File: src/rtl/instr_encoder.sv
// instr_encoder: assembles MIPS words from symbolic requests and streams them into imem
module instr_encoder #(
    parameter int DEPTH = 64,
    parameter int AW = 6
) (
    input  logic          clk,
    input  logic          reset,
    input  logic          start,
    input  logic [AW-1:0] base_word,
    input  logic          in_valid,
    output logic          in_ready,
    input  logic [3:0]    in_kind,
    input  logic [4:0]    in_rs,
    input  logic [4:0]    in_rt,
    input  logic [4:0]    in_rd,
    input  logic [15:0]   in_imm,
    input  logic [25:0]   in_target,
    output logic          mem_we,
    output logic [31:0]   mem_addr,
    output logic [31:0]   mem_wdata,
    output logic [AW:0]   count,
    output logic          full,
    output logic          err_illegal
);
    localparam logic [1:0] IDLE = 2'd0;
    localparam logic [1:0] LOAD = 2'd1;
    localparam logic [1:0] FULL = 2'd2;

    logic [1:0]    state;
    logic [AW-1:0] wrPtr;
    logic [5:0]    funct;
    logic [5:0]    opcode;
    logic [31:0]   encWord;
    logic          legal;
    logic          accept;

    always_comb begin
        funct = 6'h20;
        opcode = 6'h00;
        case (in_kind)
            4'd1: funct = 6'h22;
            4'd2: funct = 6'h24;
            4'd3: funct = 6'h25;
            4'd4: funct = 6'h2A;
            4'd5: opcode = 6'h23;
            4'd6: opcode = 6'h2B;
            4'd7: opcode = 6'h04;
            4'd8: opcode = 6'h08;
            default: ;
        endcase
    end

    assign encWord = in_kind == 4'd9 ? {6'h02, in_target}
                   : in_kind < 4'd5  ? {6'h00, in_rs, in_rt, in_rd, 5'd0, funct}
                   :                   {opcode, in_rs, in_rt, in_imm};
    assign legal    = in_kind <= 4'd9;
    assign in_ready = state == LOAD && !start;
    assign full     = state == FULL;
    assign accept   = in_valid && in_ready;

    // start takes priority; in_ready is forced low that cycle, so no accept collides with it
    always_ff @(posedge clk) begin
        if (reset) begin
            state       <= IDLE;
            wrPtr       <= '0;
            count       <= '0;
            mem_we      <= 1'b0;
            mem_addr    <= '0;
            mem_wdata   <= '0;
            err_illegal <= 1'b0;
        end else begin
            mem_we <= accept && legal;
            if (accept && legal) begin
                mem_addr  <= {{(30-AW){1'b0}}, wrPtr, 2'b00};
                mem_wdata <= encWord;
                wrPtr     <= wrPtr + AW'(1);
                count     <= count + (AW+1)'(1);
                if (count == (AW+1)'(DEPTH-1)) state <= FULL;
            end
            if (accept && !legal) err_illegal <= 1'b1;
            if (start) begin
                state       <= LOAD;
                wrPtr       <= base_word;
                count       <= '0;
                err_illegal <= 1'b0;
            end
        end
    end
endmodule

File: config.mk
export PLATFORM = asap7
export DESIGN_NAME = instr_encoder
export DESIGN_NICKNAME = d
export VERILOG_FILES = /design/src/rtl/instr_encoder.sv
export SDC_FILE = /design/constraint.sdc
export NUM_CORES = 1
export LEC_CHECK = 0
export BUFFER_PORTS_ARGS = -buffer_cell BUFx2_ASAP7_75t_R
export CORE_AREA = 2 2 11.8 12
export CORNER = WC
export CTS_BUF_LIST = BUFx8_ASAP7_75t_R
export CTS_CLUSTER_DIAMETER = 10
export CTS_CLUSTER_SIZE = 30
export DETAILED_ROUTE_END_ITERATION = 12
export DIE_AREA = 0 0 13.8 14
export PLACE_DENSITY = 0.79
export REMOVE_ABC_BUFFERS = 1
export SLEW_MARGIN = 10
export SYNTH_ARGS = -nofsm -noshare
export SYNTH_HDL_FRONTEND = slang
export SYNTH_SLANG_ARGS = --single-unit
File: constraint.sdc
# times in ps, capacitances in fF
create_clock -name clk -period 370 [get_ports clk]
set_input_delay 37 -clock clk [delete_from_list [all_inputs] [get_ports clk]]
set_output_delay 37 -clock clk [all_outputs]
set_load 3 [all_outputs]
Yosys cells after proc, flatten, opt, wreduce, memory -nomap -nowiden
Cells that the tools add are included.
- register bits: 55
- input port bits: 71
- logic and storage cells: 44
- add/sub/neg operators: 2
- $lt $le $gt $ge: 2
- equal/unequal tests: 12
- mux-type cells: 9
- reduce and logical (&&, ||, !) cells: 11
- operator list (operator ; number):
    $mux 32 ; 2
    $pmux 6 s4 ; 1
    $eq 4x3->1 const B ; 4
    $pmux 4 s4 ; 1
    $mux 6 ; 2
    $eq 4x2->1 const B ; 2
    $eq 4x4->1 const B ; 2
    $add 7x1->7 const B ; 1
    $eq 7x6->1 const B ; 1
    $add 6x1->6 const B ; 1
    $eq 4x1->1 const B ; 1
    $le 4x4->1 const B ; 1
    $logic_and 1x1->1 ; 4
    $lt 4x3->1 const B ; 1
    $reduce_and 2->1 ; 2
    $reduce_bool 2->1 ; 2
    $mux 1 ; 3
    $eq 2x1->1 const B ; 1
    $eq 2x2->1 const B ; 1
    $logic_not 1->1 ; 2
    $reduce_or 2->1 ; 1

Logic depth before layout (Yosys ltp)
Gate-level depths: netlist of the first run.
- depth after elaboration: 6
- gate-level depth with buffers: 8
- mapped depth without buffers: 6

Worst setup path before layout of the first run
No wires, ideal clock.
- path type: register to register
- from: reg state[1]
- to: reg state[0]
- setup time: 8.2 ps
- data arrival time: 399.0 ps
- setup slack: -37.2 ps
- cell stages (with the launch flop): 8
- path buffers: 2
- period minus slack after synthesis: 407.2 ps
- cells stage by stage: DFFHQNx1 NAND2x1 OR4x1 BUFx3 OR3x1 OR3x1 OA211x2 BUFx3
- word-level cells in the longest chain between the ends: 6
- RTL lines (item ; line ; source):
    start: declaration ; 29 ; logic [1:0] state;
    start signal: assignment ; 64 ; state <= IDLE;
    start signal: assignment ; 78 ; if (count == (AW+1)'(DEPTH-1)) state <= FULL;
    start signal: assignment ; 82 ; state <= LOAD;
    $eq 2x1->1 ; 57 ; assign in_ready = state == LOAD && !start;
    $logic_and 1x1->1 ; 57 ;
    $logic_and 1x1->1 ; 59 ; assign accept = in_valid && in_ready;
    $logic_and 1x1->1 ; 73 ; if (accept && legal) begin
    $reduce_bool 2->1 (no line) ; - ;
    $reduce_and 2->1 (no line) ; - ;
Every way passes these cells.
A chain may end at the register's enable or synchronous reset.

Worst setup path after layout of the first run
- from: reg count[1]
- to: reg state[0]
- word-level cells in the longest chain between the ends: 3
- RTL lines (item ; line ; source):
    start: declaration ; 21 ; output logic [AW:0] count,
    start signal: assignment ; 77 ; count <= count + (AW+1)'(1);
    $eq 7x6->1 ; 78 ;
    $reduce_bool 2->1 (no line) ; - ;
    $reduce_and 2->1 (no line) ; - ;
Every way passes these cells.

==> flow_metrics.env, run 1 <==
export IMPL_routed_wl_mm=1.13
export IMPL_cts_root_buf="BUFx8"
export IMPL_relSlewSlack_pct=66.7
export IMPL_synth_distinct_cells=27
export IMPL_cts_buffers=5
export IMPL_ys_warn_count=1
export IMPL_synth_top_cell_by_area="DFFHQNx1"
export IMPL_dieArea_um2=193
export IMPL_yosysSeqAreaShare_pct=35.9
export IMPL_area_delta_synth_final_pct=22.2
export IMPL_grt_pass1_vias=3319
export IMPL_fin_crit_sh_pct=97.2
export IMPL_maxSlewViolCount=0
export IMPL_hold_viol=0
export IMPL_nFillCells=548
export IMPL_via_per_inst=6.19
export IMPL_routedWlPerCell_um=2.06
export IMPL_reg2reg_slack_ps=10
export IMPL_pin_count=146
export IMPL_track_usage_pct=6.78
export IMPL_place_area_um2=51.2
export IMPL_diodes=0
export IMPL_clkTransAtPathRegs_ps=29
export IMPL_path_buf_inv=0
export IMPL_layout_drive_gt1_share_pct=47.7
export IMPL_hpwl_um=960
export IMPL_portBuffers=118
export IMPL_status="completed"
export IMPL_cpPeakStageDelay_ps=84
export IMPL_fmax_mhz=2780
export IMPL_clock_latency_ps=70
export IMPL_layout_min_cycle_time_ps=360
export IMPL_drc=0
export IMPL_multiInputGateArea_um2=19.3
export IMPL_ctsHtreeMaxLevel=2
export IMPL_layout_nets=546
export IMPL_crit_top_cell="OR3x1"
export IMPL_synth_seq_cells=53
export IMPL_power_leakage_nw=696
export IMPL_synth_area_leaders="DFFHQNx1, BUFx2, INVx1"
export IMPL_netlist_area_um2=43.0
export IMPL_ff_latch_area_um2=15.5
export IMPL_path_cells="OR2x2, OR4x1, OR3x1, OR3x1, OA211x2"
export IMPL_grt_pass1_wl_mm=1.71
export IMPL_firstDrtPassIters=4
export IMPL_path_max_fanout=3
export IMPL_vias=3393
export IMPL_endpoint_kind="flop"
export IMPL_avgSynthCellArea_um2=0.115
export IMPL_tritoncts="built"
export IMPL_grt_overflow=0
export IMPL_fin_worst_skew_ps=4.17
export IMPL_worstSetupStartpointType="flop"
export IMPL_ant_nets=0
export IMPL_min_path_type="primary input to flop"
export IMPL_die_h_um=14
export IMPL_row_count=36
export IMPL_initial_utilization_pct=45.6
export IMPL_core_area_um2=94.5
export IMPL_cts_hold_buf=0
export IMPL_power_density_mw_per_mm2=5340
export IMPL_fin_util_pct=55.6
export IMPL_clock_path_buffers=2
export IMPL_worstPathRequired_ps=434
export IMPL_clock_sinks=53
export IMPL_gp_congestion=0.562
export IMPL_maxCapViolations=0
export IMPL_synth_cells=374
export IMPL_cpLargestDelayFamily="simple AND/OR/NAND/NOR gates"
export IMPL_drtIter0Drc=77
export IMPL_tns_ps=0
export IMPL_setup_viol=0
export IMPL_rsz0062_at_grt="true"
export IMPL_crit_path_top_delay_cell="DFFHQNx1"
export IMPL_die_x_um=13.8
export IMPL_finalInstanceArea_um2=52.6
export IMPL_critical_path_class="flop to flop"
export IMPL_timing_hold_ws_ps=10.2
export IMPL_synthDominantCellAreaShare_pct=35.9
export IMPL_grt_max_degree=23
export IMPL_vdd_drop_max_v=0.00213
export IMPL_crit_arrival_ps=424
export IMPL_tightest_slew_ps=106
cells by family after synthesis:
family,synth area share (%)
AOI/OAI and AO/OA,26.6
xor gates and xnor gates,1.49
buffers and inverters,19.1
DFF,35.9
other,0.102
and+or+nand+nor,16.8
worst reg2reg max path: stages (launching register included):
cell and delay (ps):
DFFHQNx1 84, OR2x2 44, OR4x1 65, OR3x1 58
OR3x1 47, OA211x2 57
per-layer routing:
layer	vias up	track usage, %	routed length, um
M1	1364	-	-
M2	1690	13.3	394
M3	275	11.9	444
M4	62	6.22	223
M5	2	2.26	67
M6	0	0	0
M7	-	0	0
sequential cells by signal, summed over array words and instances, names as in the netlist:
signal       flops
err_illegal      1
mem_we           1
count            7
mem_addr         6
mem_wdata       30
wrPtr            6
state            2
metrics by stage:
step / std cells / worst slack [ps] / total power [W]
floorplan: 323 / -119 / 0.000176
global placement: 539 / 2.54 / 0.000196
detailed placement: 539 / 1.39 / 0.000196
CTS: 547 / 2.17 / 0.000282
global route: 548 / -0.972 / 0.000289
finish: 548 / 10.4 / 0.000281
power breakdown:
group | switching, W | leakage [nW] | internal, W
Clock | 0.0000438 | 22.3 | 0.0000452
Sequential | 0.00000224 | 137 | 0.000138
Combinational | 0.0000264 | 537 | 0.0000244
Total | 0.0000724 | 696 | 0.000208
cells in the final DEF, fill, tap and decap left out, drive strengths merged, types with 5 or more instances in the layout:
cell    synthesis  layout
AND3            5       5
OA21           10      10
OR3             8       8
TIELO           1      27
AO32           13      13
AOI21           6       6
NAND2          19      19
AO221           7       7
INV            57      59
DFFHQN         53      53
BUF            77     151
OR2            14      14
OAI22           7       7
NOR2            8       8
AO21           27      27
AND2           21      21
OAI21           5       5
OA211          21      21
worst paths after layout:
check                                    to  cells after the start         from
worst max register to register     state[0]                      5     count[1]
worst max-delay path               state[0]                      5     count[1]
worst min register to register  mem_addr[7]                      1  mem_addr[7]
worst min-delay path               wrPtr[0]                      3        reset
repair_timing:
item	4_1_cts	5_1_grt
endpoints found under the setup margin	0	17
resized for setup	0	3
setup buffers	0	1
cell usage after synthesis:
| cell | number |
|---|---|
| BUFx2 | 74 |
| OR3x1 | 8 |
| OR2x2 | 14 |
| TIELOx1 | 1 |
| XNOR2x2 | 4 |
| NAND2x2 | 1 |
| AOI211x1 | 1 |
| AO32x1 | 13 |
| DFFHQNx1 | 53 |
| OAI21x1 | 5 |
| OR4x1 | 4 |
| AO21x1 | 27 |
| INVx1 | 57 |
| BUFx3 | 2 |
| OA21x2 | 10 |
| NAND2x1 | 18 |
| AND3x1 | 5 |
| BUFx6f | 1 |
| OAI22x1 | 7 |
| OA222x2 | 2 |
| OA211x2 | 21 |
| AO22x1 | 2 |
| NOR2x1 | 8 |
| AND4x1 | 2 |
| AO221x1 | 7 |
| AOI21x1 | 6 |
| AND2x2 | 21 |
layout make-up:
| type | instances | area share (%) |
|---|---|---|
| Inverter | 57 | 4.77 |
| Sequential cell | 53 | 29.4 |
| Tap cell | 72 | 3.99 |
| Timing Repair Buffer | 145 | 20.5 |
| Tie cell | 27 | 2.25 |
| Multi-Input combinational cell | 186 | 36.8 |
| Clock inverter | 2 | 0.305 |
| Clock buffer | 6 | 2.00 |
No activity file was read; power rests on OpenSTA's default activity.
==> inputs of run 2 (changes only) <==
--- a/config.mk
+++ b/config.mk
@@ -5,15 +5,16 @@
 export SDC_FILE = /design/constraint.sdc
 export NUM_CORES = 1
 export LEC_CHECK = 0
+export ABC_AREA = 1
 export BUFFER_PORTS_ARGS = -buffer_cell BUFx2_ASAP7_75t_R
-export CORE_AREA = 2 2 11.8 12
+export CORE_AREA = 2 2 12.1 12.3
 export CORNER = WC
 export CTS_BUF_LIST = BUFx8_ASAP7_75t_R
 export CTS_CLUSTER_DIAMETER = 10
 export CTS_CLUSTER_SIZE = 30
 export DETAILED_ROUTE_END_ITERATION = 12
-export DIE_AREA = 0 0 13.8 14
-export PLACE_DENSITY = 0.79
+export DIE_AREA = 0 0 14.1 14.3
+export PLACE_DENSITY = 0.8
 export REMOVE_ABC_BUFFERS = 1
 export SLEW_MARGIN = 10
 export SYNTH_ARGS = -nofsm -noshare
==> run 2 against run 1 <==
Against the previous run: the flow now finishes with violations (negative hold slack); final cell count rose by 14%; critical path depth rose by 1; core utilization rose by 3.0 points; setup slack improved by 5.4 ps; non-clock buffer count rose by 6; critical path type unchanged; critical endpoint is now mem_wdata[7].
==> flow_metrics.env, run 2 <==
export IMPL_hold_depth=3
export IMPL_largest_register="mem_wdata"
export IMPL_placedCellCount=598
export IMPL_cts_root_buf="BUFx8"
export IMPL_routed_wl_mm=1.13
export IMPL_cpLargestDelayFamily="simple AND/OR/NAND/NOR gates"
export IMPL_hpwl_um=952
export IMPL_routedWlPerCell_um=1.82
export IMPL_reg2reg_slack_ps=16
export IMPL_tightest_slew_ps=145
export IMPL_worstPathRequired_ps=420
export IMPL_multiInputGateArea_um2=24.5
export IMPL_relSlewSlack_pct=54.7
export IMPL_crit_start="state[0]"
export IMPL_layout_common_cells="BUFx2, INVx1, NAND2x1"
export IMPL_ys_flop_type="DFFHQNx1"
export IMPL_ant_nets=0
export IMPL_timing_hold_ws_ps=-0.278
export IMPL_synth_area_leaders="DFFHQNx1, AOI21x1, NAND2x1"
export IMPL_die_h_um=14.3
export IMPL_dieArea_um2=202
export IMPL_drtIter0Drc=64
export IMPL_netlist_top_cells_count="INVx1, NAND2x1, AOI21x1, DFFHQNx1, BUFx2"
export IMPL_vdd_drop_max_v=0.00174
export IMPL_row_count=37
export IMPL_setup_viol=0
export IMPL_grt_overflow=0
export IMPL_tritoncts="built"
export IMPL_wl_m2_um=384
export IMPL_critical_path_class="flop to flop"
export IMPL_core_area_um2=100
export IMPL_fmax_mhz=2820
export IMPL_clock_latency_ps=70
export IMPL_clock_sinks=53
export IMPL_ctsHtreeMaxLevel=2
export IMPL_grt_pass1_vias=3627
export IMPL_cts_buffers=5
export IMPL_largest_reg_flops=30
export IMPL_power_density_mw_per_mm2=4820
export IMPL_synth_seq_cells=53
export IMPL_top_regs="mem_wdata x30, count x7"
export IMPL_ff_latch_area_um2=15.5
export IMPL_endpoint_kind="flop"
export IMPL_path_max_fanout=18
export IMPL_track_usage_pct=6.79
export IMPL_holdPathEnd="mem_wdata[3]"
export IMPL_area_delta_synth_final_pct=25.5
export IMPL_violations="negative hold slack"
export IMPL_status="complete, but fails checks"
export IMPL_fin_worst_skew_ps=3.58
export IMPL_clkTransAtPathRegs_ps=30
export IMPL_power_leakage_nw=754
export IMPL_final_common_cell="BUFx2"
export IMPL_drc=0
export IMPL_synthDominantCellAreaShare_pct=32.9
export IMPL_portBuffers=118
export IMPL_rsz0062_at_grt="false"
export IMPL_nFillCells=542
export IMPL_initial_utilization_pct=46.8
export IMPL_grt_max_degree=27
export IMPL_route_m4_wl_um=211
export IMPL_gp_congestion=0.556
export IMPL_synth_cells=408
export IMPL_tns_ps=0
export IMPL_synth_distinct_cells=29
export IMPL_netlist_area_um2=46.9
export IMPL_fin_crit_sh_pct=95.7
export IMPL_diodes=0
export IMPL_power_w=0.000284
export IMPL_place_area_um2=56.6
export IMPL_finalInstanceArea_um2=58.9
export IMPL_grt_pass1_wl_mm=1.81
export IMPL_min_path_type="primary input to flop"
export IMPL_firstDrtPassIters=3
export IMPL_maxSlewViolCount=0
export IMPL_ys_warn_count=1
export IMPL_clock_path_buffers=2
export IMPL_reg2reg_depth=6
export IMPL_crit_path_top_delay_cell="DFFHQNx1"
export IMPL_min_from="in_imm[3]"
export IMPL_yosysMostFrequentCell="INVx1"
export IMPL_hold_viol=1
export IMPL_instances_no_fill=622
export IMPL_via_per_inst=5.75
export IMPL_layout_drive_gt1_share_pct=35.8
export IMPL_avgSynthCellArea_um2=0.115
export IMPL_maxCapViolations=0
export IMPL_cpPeakStageDelay_ps=76
export IMPL_r2r_start="state[0]"
export IMPL_dr_wl_m3_um=485
export IMPL_worstSetupStartpointType="flop"
export IMPL_yosysSeqAreaShare_pct=32.9
export IMPL_synth_top_cell_by_area="DFFHQNx1"
export IMPL_die_x_um=14.1
export IMPL_crit_arrival_ps=404
export IMPL_path_buf_inv=2
export IMPL_timing_rr_end="mem_wdata[7]"
export IMPL_path_cells="INVx1, AND4x2, NAND2x2, BUFx4f, AO21x1, AOI21x1"
export IMPL_vias=3578
export IMPL_synthArstFlopShare_pct=0
export IMPL_layout_min_cycle_time_ps=354
export IMPL_layout_nets=618
export IMPL_pin_count=146
run 2: layout make-up:
| cell class | count | share of cell area, % |
|---|---|---|
| Multi-Input combinational cell | 240 | 41.7 |
| Tap cell | 74 | 3.66 |
| Inverter | 69 | 5.35 |
| Tie cell | 27 | 2.01 |
| Sequential cell | 53 | 26.2 |
| Clock buffer | 5 | 1.49 |
| Clock inverter | 3 | 0.347 |
| Timing Repair Buffer | 151 | 19.2 |
run 2: kinds of logic (layout without fill, tap and decap cells):
group,Yosys count,in the layout,synth area share (%)
AO/OA/AOI/OAI,109,109,25.9
XOR/XNOR,4,4,1.37
buffers and inverters,114,228,14.7
flip-flops,53,53,32.9
other,1,27,0.0932
AND/OR/NAND/NOR,127,127,25.0
run 2: per-layer routing:
metal | up-vias | track usage [%]
M7 | - | 0
M6 | 0 | 0
M5 | 2 | 2.08
M4 | 66 | 6.25
M3 | 227 | 12.3
M2 | 1781 | 13.0
M1 | 1502 | -
run 2: repair_timing:
action                                  in CTS  in global routing
gates resized for setup                      0                  4
endpoints found under the setup margin       0                 24
hold buffers                                15                  1
hold endpoints to repair                    15                  1
setup buffers                                0                  0
run 2: worst max-delay path by stage:
stage                         end  slack [ps]  cells after the start
finish               mem_wdata[7]          16                      6
global route             state[0]           2                      8
CTS                   mem_addr[5]           7                      6
detailed placement    mem_addr[5]           7                      6
global placement      mem_addr[4]          12                      6
floorplan           mem_wdata[11]        -229                      7
run 2: per-stage QoR:
stage | worst slack [ps] | util [%]
global placement | 12.4 | 56.4
global route | 1.78 | 58.7
floorplan | -229 | -
detailed placement | 7.19 | 56.4
CTS | 7.08 | 58.5
finish | 15.8 | 58.7
run 2: power by group:
part           switching [W]  internal [W]  total (W)
registers         0.00000220      0.000138   0.000141
logic              0.0000342     0.0000256  0.0000604
clock network      0.0000444     0.0000385  0.0000829
total              0.0000808      0.000202   0.000284
run 2: worst reg2reg max path: cells and delay by family, from the launching register on:
family,cells,stage delay [ps]
and+or+nand+nor,2,100
DFF,1,76
buffers and inverters,2,87
AOI/OAI and AO/OA,2,71
==> inputs of run 3 (changes only) <==
--- a/config.mk
+++ b/config.mk
@@ -7,14 +7,14 @@
 export LEC_CHECK = 0
 export ABC_AREA = 1
 export BUFFER_PORTS_ARGS = -buffer_cell BUFx2_ASAP7_75t_R
-export CORE_AREA = 2 2 12.1 12.3
+export CORE_AREA = 1.2 1.2 10.5 10.7
 export CORNER = WC
 export CTS_BUF_LIST = BUFx8_ASAP7_75t_R
-export CTS_CLUSTER_DIAMETER = 10
+export CTS_CLUSTER_DIAMETER = 20
 export CTS_CLUSTER_SIZE = 30
 export DETAILED_ROUTE_END_ITERATION = 12
-export DIE_AREA = 0 0 14.1 14.3
-export PLACE_DENSITY = 0.8
+export DIE_AREA = 0 0 11.7 11.9
+export PLACE_DENSITY = 0.88
 export REMOVE_ABC_BUFFERS = 1
 export SLEW_MARGIN = 10
 export SYNTH_ARGS = -nofsm -noshare
==> constraint.sdc (replaced) <==
# times in ps, capacitances in fF
create_clock -name clk -period 450 [get_ports clk]
set_input_delay 45 -clock clk [delete_from_list [all_inputs] [get_ports clk]]
set_output_delay 45 -clock clk [all_outputs]
set_load 3 [all_outputs]
==> run 3 against run 2 <==
Against the previous run: the flow now finishes without violations; register-to-register slack improved by 56 ps; clock skew barely moved; total power is 19% lower; core utilization rose by 8.1 points; worst hold slack better by 7.1 ps; routed wire length is 14% lower; first-iteration DRC count grew 72%; count of clock-buffer cells in the layout did not move; maximum frequency decreased by 6.5%; sequential power shrank 18%; cell area fell by 3.9%; sequential share of layout area is 1.1 points higher; largest power group unchanged.
==> flow_metrics.env, run 3 (same netlist as run 2, synthesis figures left out) <==
export IMPL_top_regs="mem_wdata x30, count x7"
export IMPL_routedWlPerCell_um=1.65
export IMPL_drtIter0Drc=110
export IMPL_die_h_um=11.9
export IMPL_netSwitchingPower_w=0.0000645
export IMPL_layout_min_cycle_time_ps=379
export IMPL_timing_hold_ws_ps=6.82
export IMPL_ff_latch_area_um2=15.5
export IMPL_die_x_um=11.7
export IMPL_timing_rr_end="mem_wdata[25]"
export IMPL_power_density_mw_per_mm2=4050
export IMPL_area_delta_synth_final_pct=20.6
export IMPL_vias=3524
export IMPL_maxCapViolations=0
export IMPL_cpPeakStageDelay_ps=76
export IMPL_nFillCells=461
export IMPL_p_int_w=0.000164
export IMPL_cts_hold_buf=0
export IMPL_pin_count=146
export IMPL_gp_congestion=0.534
export IMPL_status="completed"
export IMPL_setup_viol=0
export IMPL_cts_root_buf="BUFx8"
export IMPL_rsz0062_at_grt="false"
export IMPL_power_frac_comb_pct=20.3
export IMPL_hpwl_um=811
export IMPL_critical_path_class="flop to flop"
export IMPL_min_path_type="primary input to flop"
export IMPL_maxSlewViolCount=0
export IMPL_clkPwrFrac_pct=29.2
export IMPL_diodes=0
export IMPL_reg2reg_slack_ps=71
export IMPL_seq_power_share_pct=50.5
export IMPL_ctsHtreeMaxLevel=2
export IMPL_switching_share_pct=28.1
export IMPL_clock_latency_ps=70
export IMPL_reg2reg_depth=6
export IMPL_r2r_start="state[0]"
export IMPL_core_area_um2=84.8
export IMPL_path_cells="INVx1, AND4x2, NAND2x2, NOR2x2, INVx4, OAI21x1"
export IMPL_power_leakage_nw=720
export IMPL_ant_nets=0
export IMPL_firstDrtPassIters=3
export IMPL_cts_resized=0
export IMPL_routed_wl_um=971
export IMPL_relSlewSlack_pct=50.5
export IMPL_dpl_worst_slack_ps=66.1
export IMPL_fin_worst_skew_ps=3.54
export IMPL_cts_buffers=5
export IMPL_fin_ws_ps=71.3
export IMPL_tritoncts="built"
export IMPL_track_usage_pct=8.51
export IMPL_clkTransAtPathRegs_ps=28
export IMPL_clock_sinks=53
export IMPL_path_max_fanout=13
export IMPL_layout_drive_gt1_share_pct=32.4
export IMPL_worstSetupStartpointType="flop"
export IMPL_row_count=34
export IMPL_vdd_drop_max_v=0.00219
export IMPL_path_buf_inv=2
export IMPL_postCtsSetupRepairBufs=0
export IMPL_tightest_slew_ps=158
export IMPL_final_common_cell="BUFx2"
export IMPL_fin_crit_sh_pct=84.2
export IMPL_fmax_mhz=2640
export IMPL_via_per_inst=5.98
export IMPL_grt_pass1_wl_mm=1.55
export IMPL_crit_start="state[0]"
export IMPL_largest_reg_flops=30
export IMPL_portBuffers=118
export IMPL_largest_register="mem_wdata"
export IMPL_cpLargestDelayFamily="simple AND/OR/NAND/NOR gates"
export IMPL_layout_nets=591
export IMPL_hold_viol=0
export IMPL_grt_pass1_vias=3490
export IMPL_endpoint_kind="flop"
export IMPL_dieArea_um2=139
export IMPL_worstSetupEndpoint="mem_wdata[25]"
export IMPL_crit_arrival_ps=427
export IMPL_worstPathRequired_ps=498
export IMPL_crit_path_top_delay_cell="DFFHQNx1"
export IMPL_layout_common_cells="BUFx2, INVx1, NAND2x1"
export IMPL_grt_max_degree=27
export IMPL_multiInputGateArea_um2=24.5
export IMPL_grt_overflow=0
export IMPL_initial_utilization_pct=55.4
export IMPL_crit_cells=6
export IMPL_drc=0
export IMPL_clock_path_buffers=2
-- run 3: changes by cell type in the layout (fill, tap and decap cells not counted), sizes merged --
cell / previous run / this run
BUF: 156 / 129
-- run 3: stage by stage --
stage | TNS, ps | total power [W] | std cells | utilization, % | cell area, um^2
2_1_floorplan | -2976 | 0.000150 | 389 | - | 44.3
3_3_place_gp | 0 | 0.000166 | 581 | 65.5 | 55.5
3_5_place_dp | 0 | 0.000166 | 581 | 65.5 | 55.5
4_1_cts | 0 | 0.000230 | 589 | 66.8 | 56.6
5_1_grt | 0 | 0.000236 | 589 | 66.8 | 56.6
6_report | 0 | 0.000229 | 589 | 66.8 | 56.6
-- run 3: power by group through the flow --
stage                     Combinational [W]  Sequential [W]  Clock (W)
final                             0.0000465        0.000116  0.0000670
after global placement            0.0000459        0.000120          0
after CTS                         0.0000465        0.000116  0.0000680
after detailed placement          0.0000464        0.000120          0
after floorplan                   0.0000301        0.000119          0
after global routing              0.0000489        0.000116  0.0000713
-- run 3: area by class of cell --
class	count	area share [%]
clock inverter	3	0.361
inverter	69	5.56
sequential	53	27.3
timing repair buffer	124	16.3
tie	27	2.09
clock buffer	5	1.55
tap	68	3.50
multi-input combinational	240	43.4
-- run 3: per-layer routing --
metal	wire length (um)	vias to the layer above	GRT usage [%]
M1	-	1448	-
M2	332	1747	17.8
M3	406	253	15.1
M4	164	76	5.73
M5	68	0	3.45
M6	0	0	0
M7	0	-	0
-- run 3: worst min-delay path by stage --
stage | cells after the start | slack (ps) | startpoint | end
5_1_grt | 3 | 6 | in_rt[1] | mem_wdata[17]
3_3_place_gp | 1 | 78 | wrPtr[5] | mem_addr[7]
4_1_cts | 3 | 7 | in_rt[1] | mem_wdata[17]
3_5_place_dp | 1 | 78 | wrPtr[5] | mem_addr[7]
2_1_floorplan | 1 | 36 | reset | mem_wdata[27]
6_report | 3 | 7 | in_rs[3] | mem_wdata[24]
-- run 3: worst register-to-register path, delay by kind of cell (launching register included) --
kind	cells	stage delay, ps
buffers and inverters	2	88
AO/OA/AOI/OAI	1	31
AND/OR/NAND/NOR	3	161
flip-flops	1	76
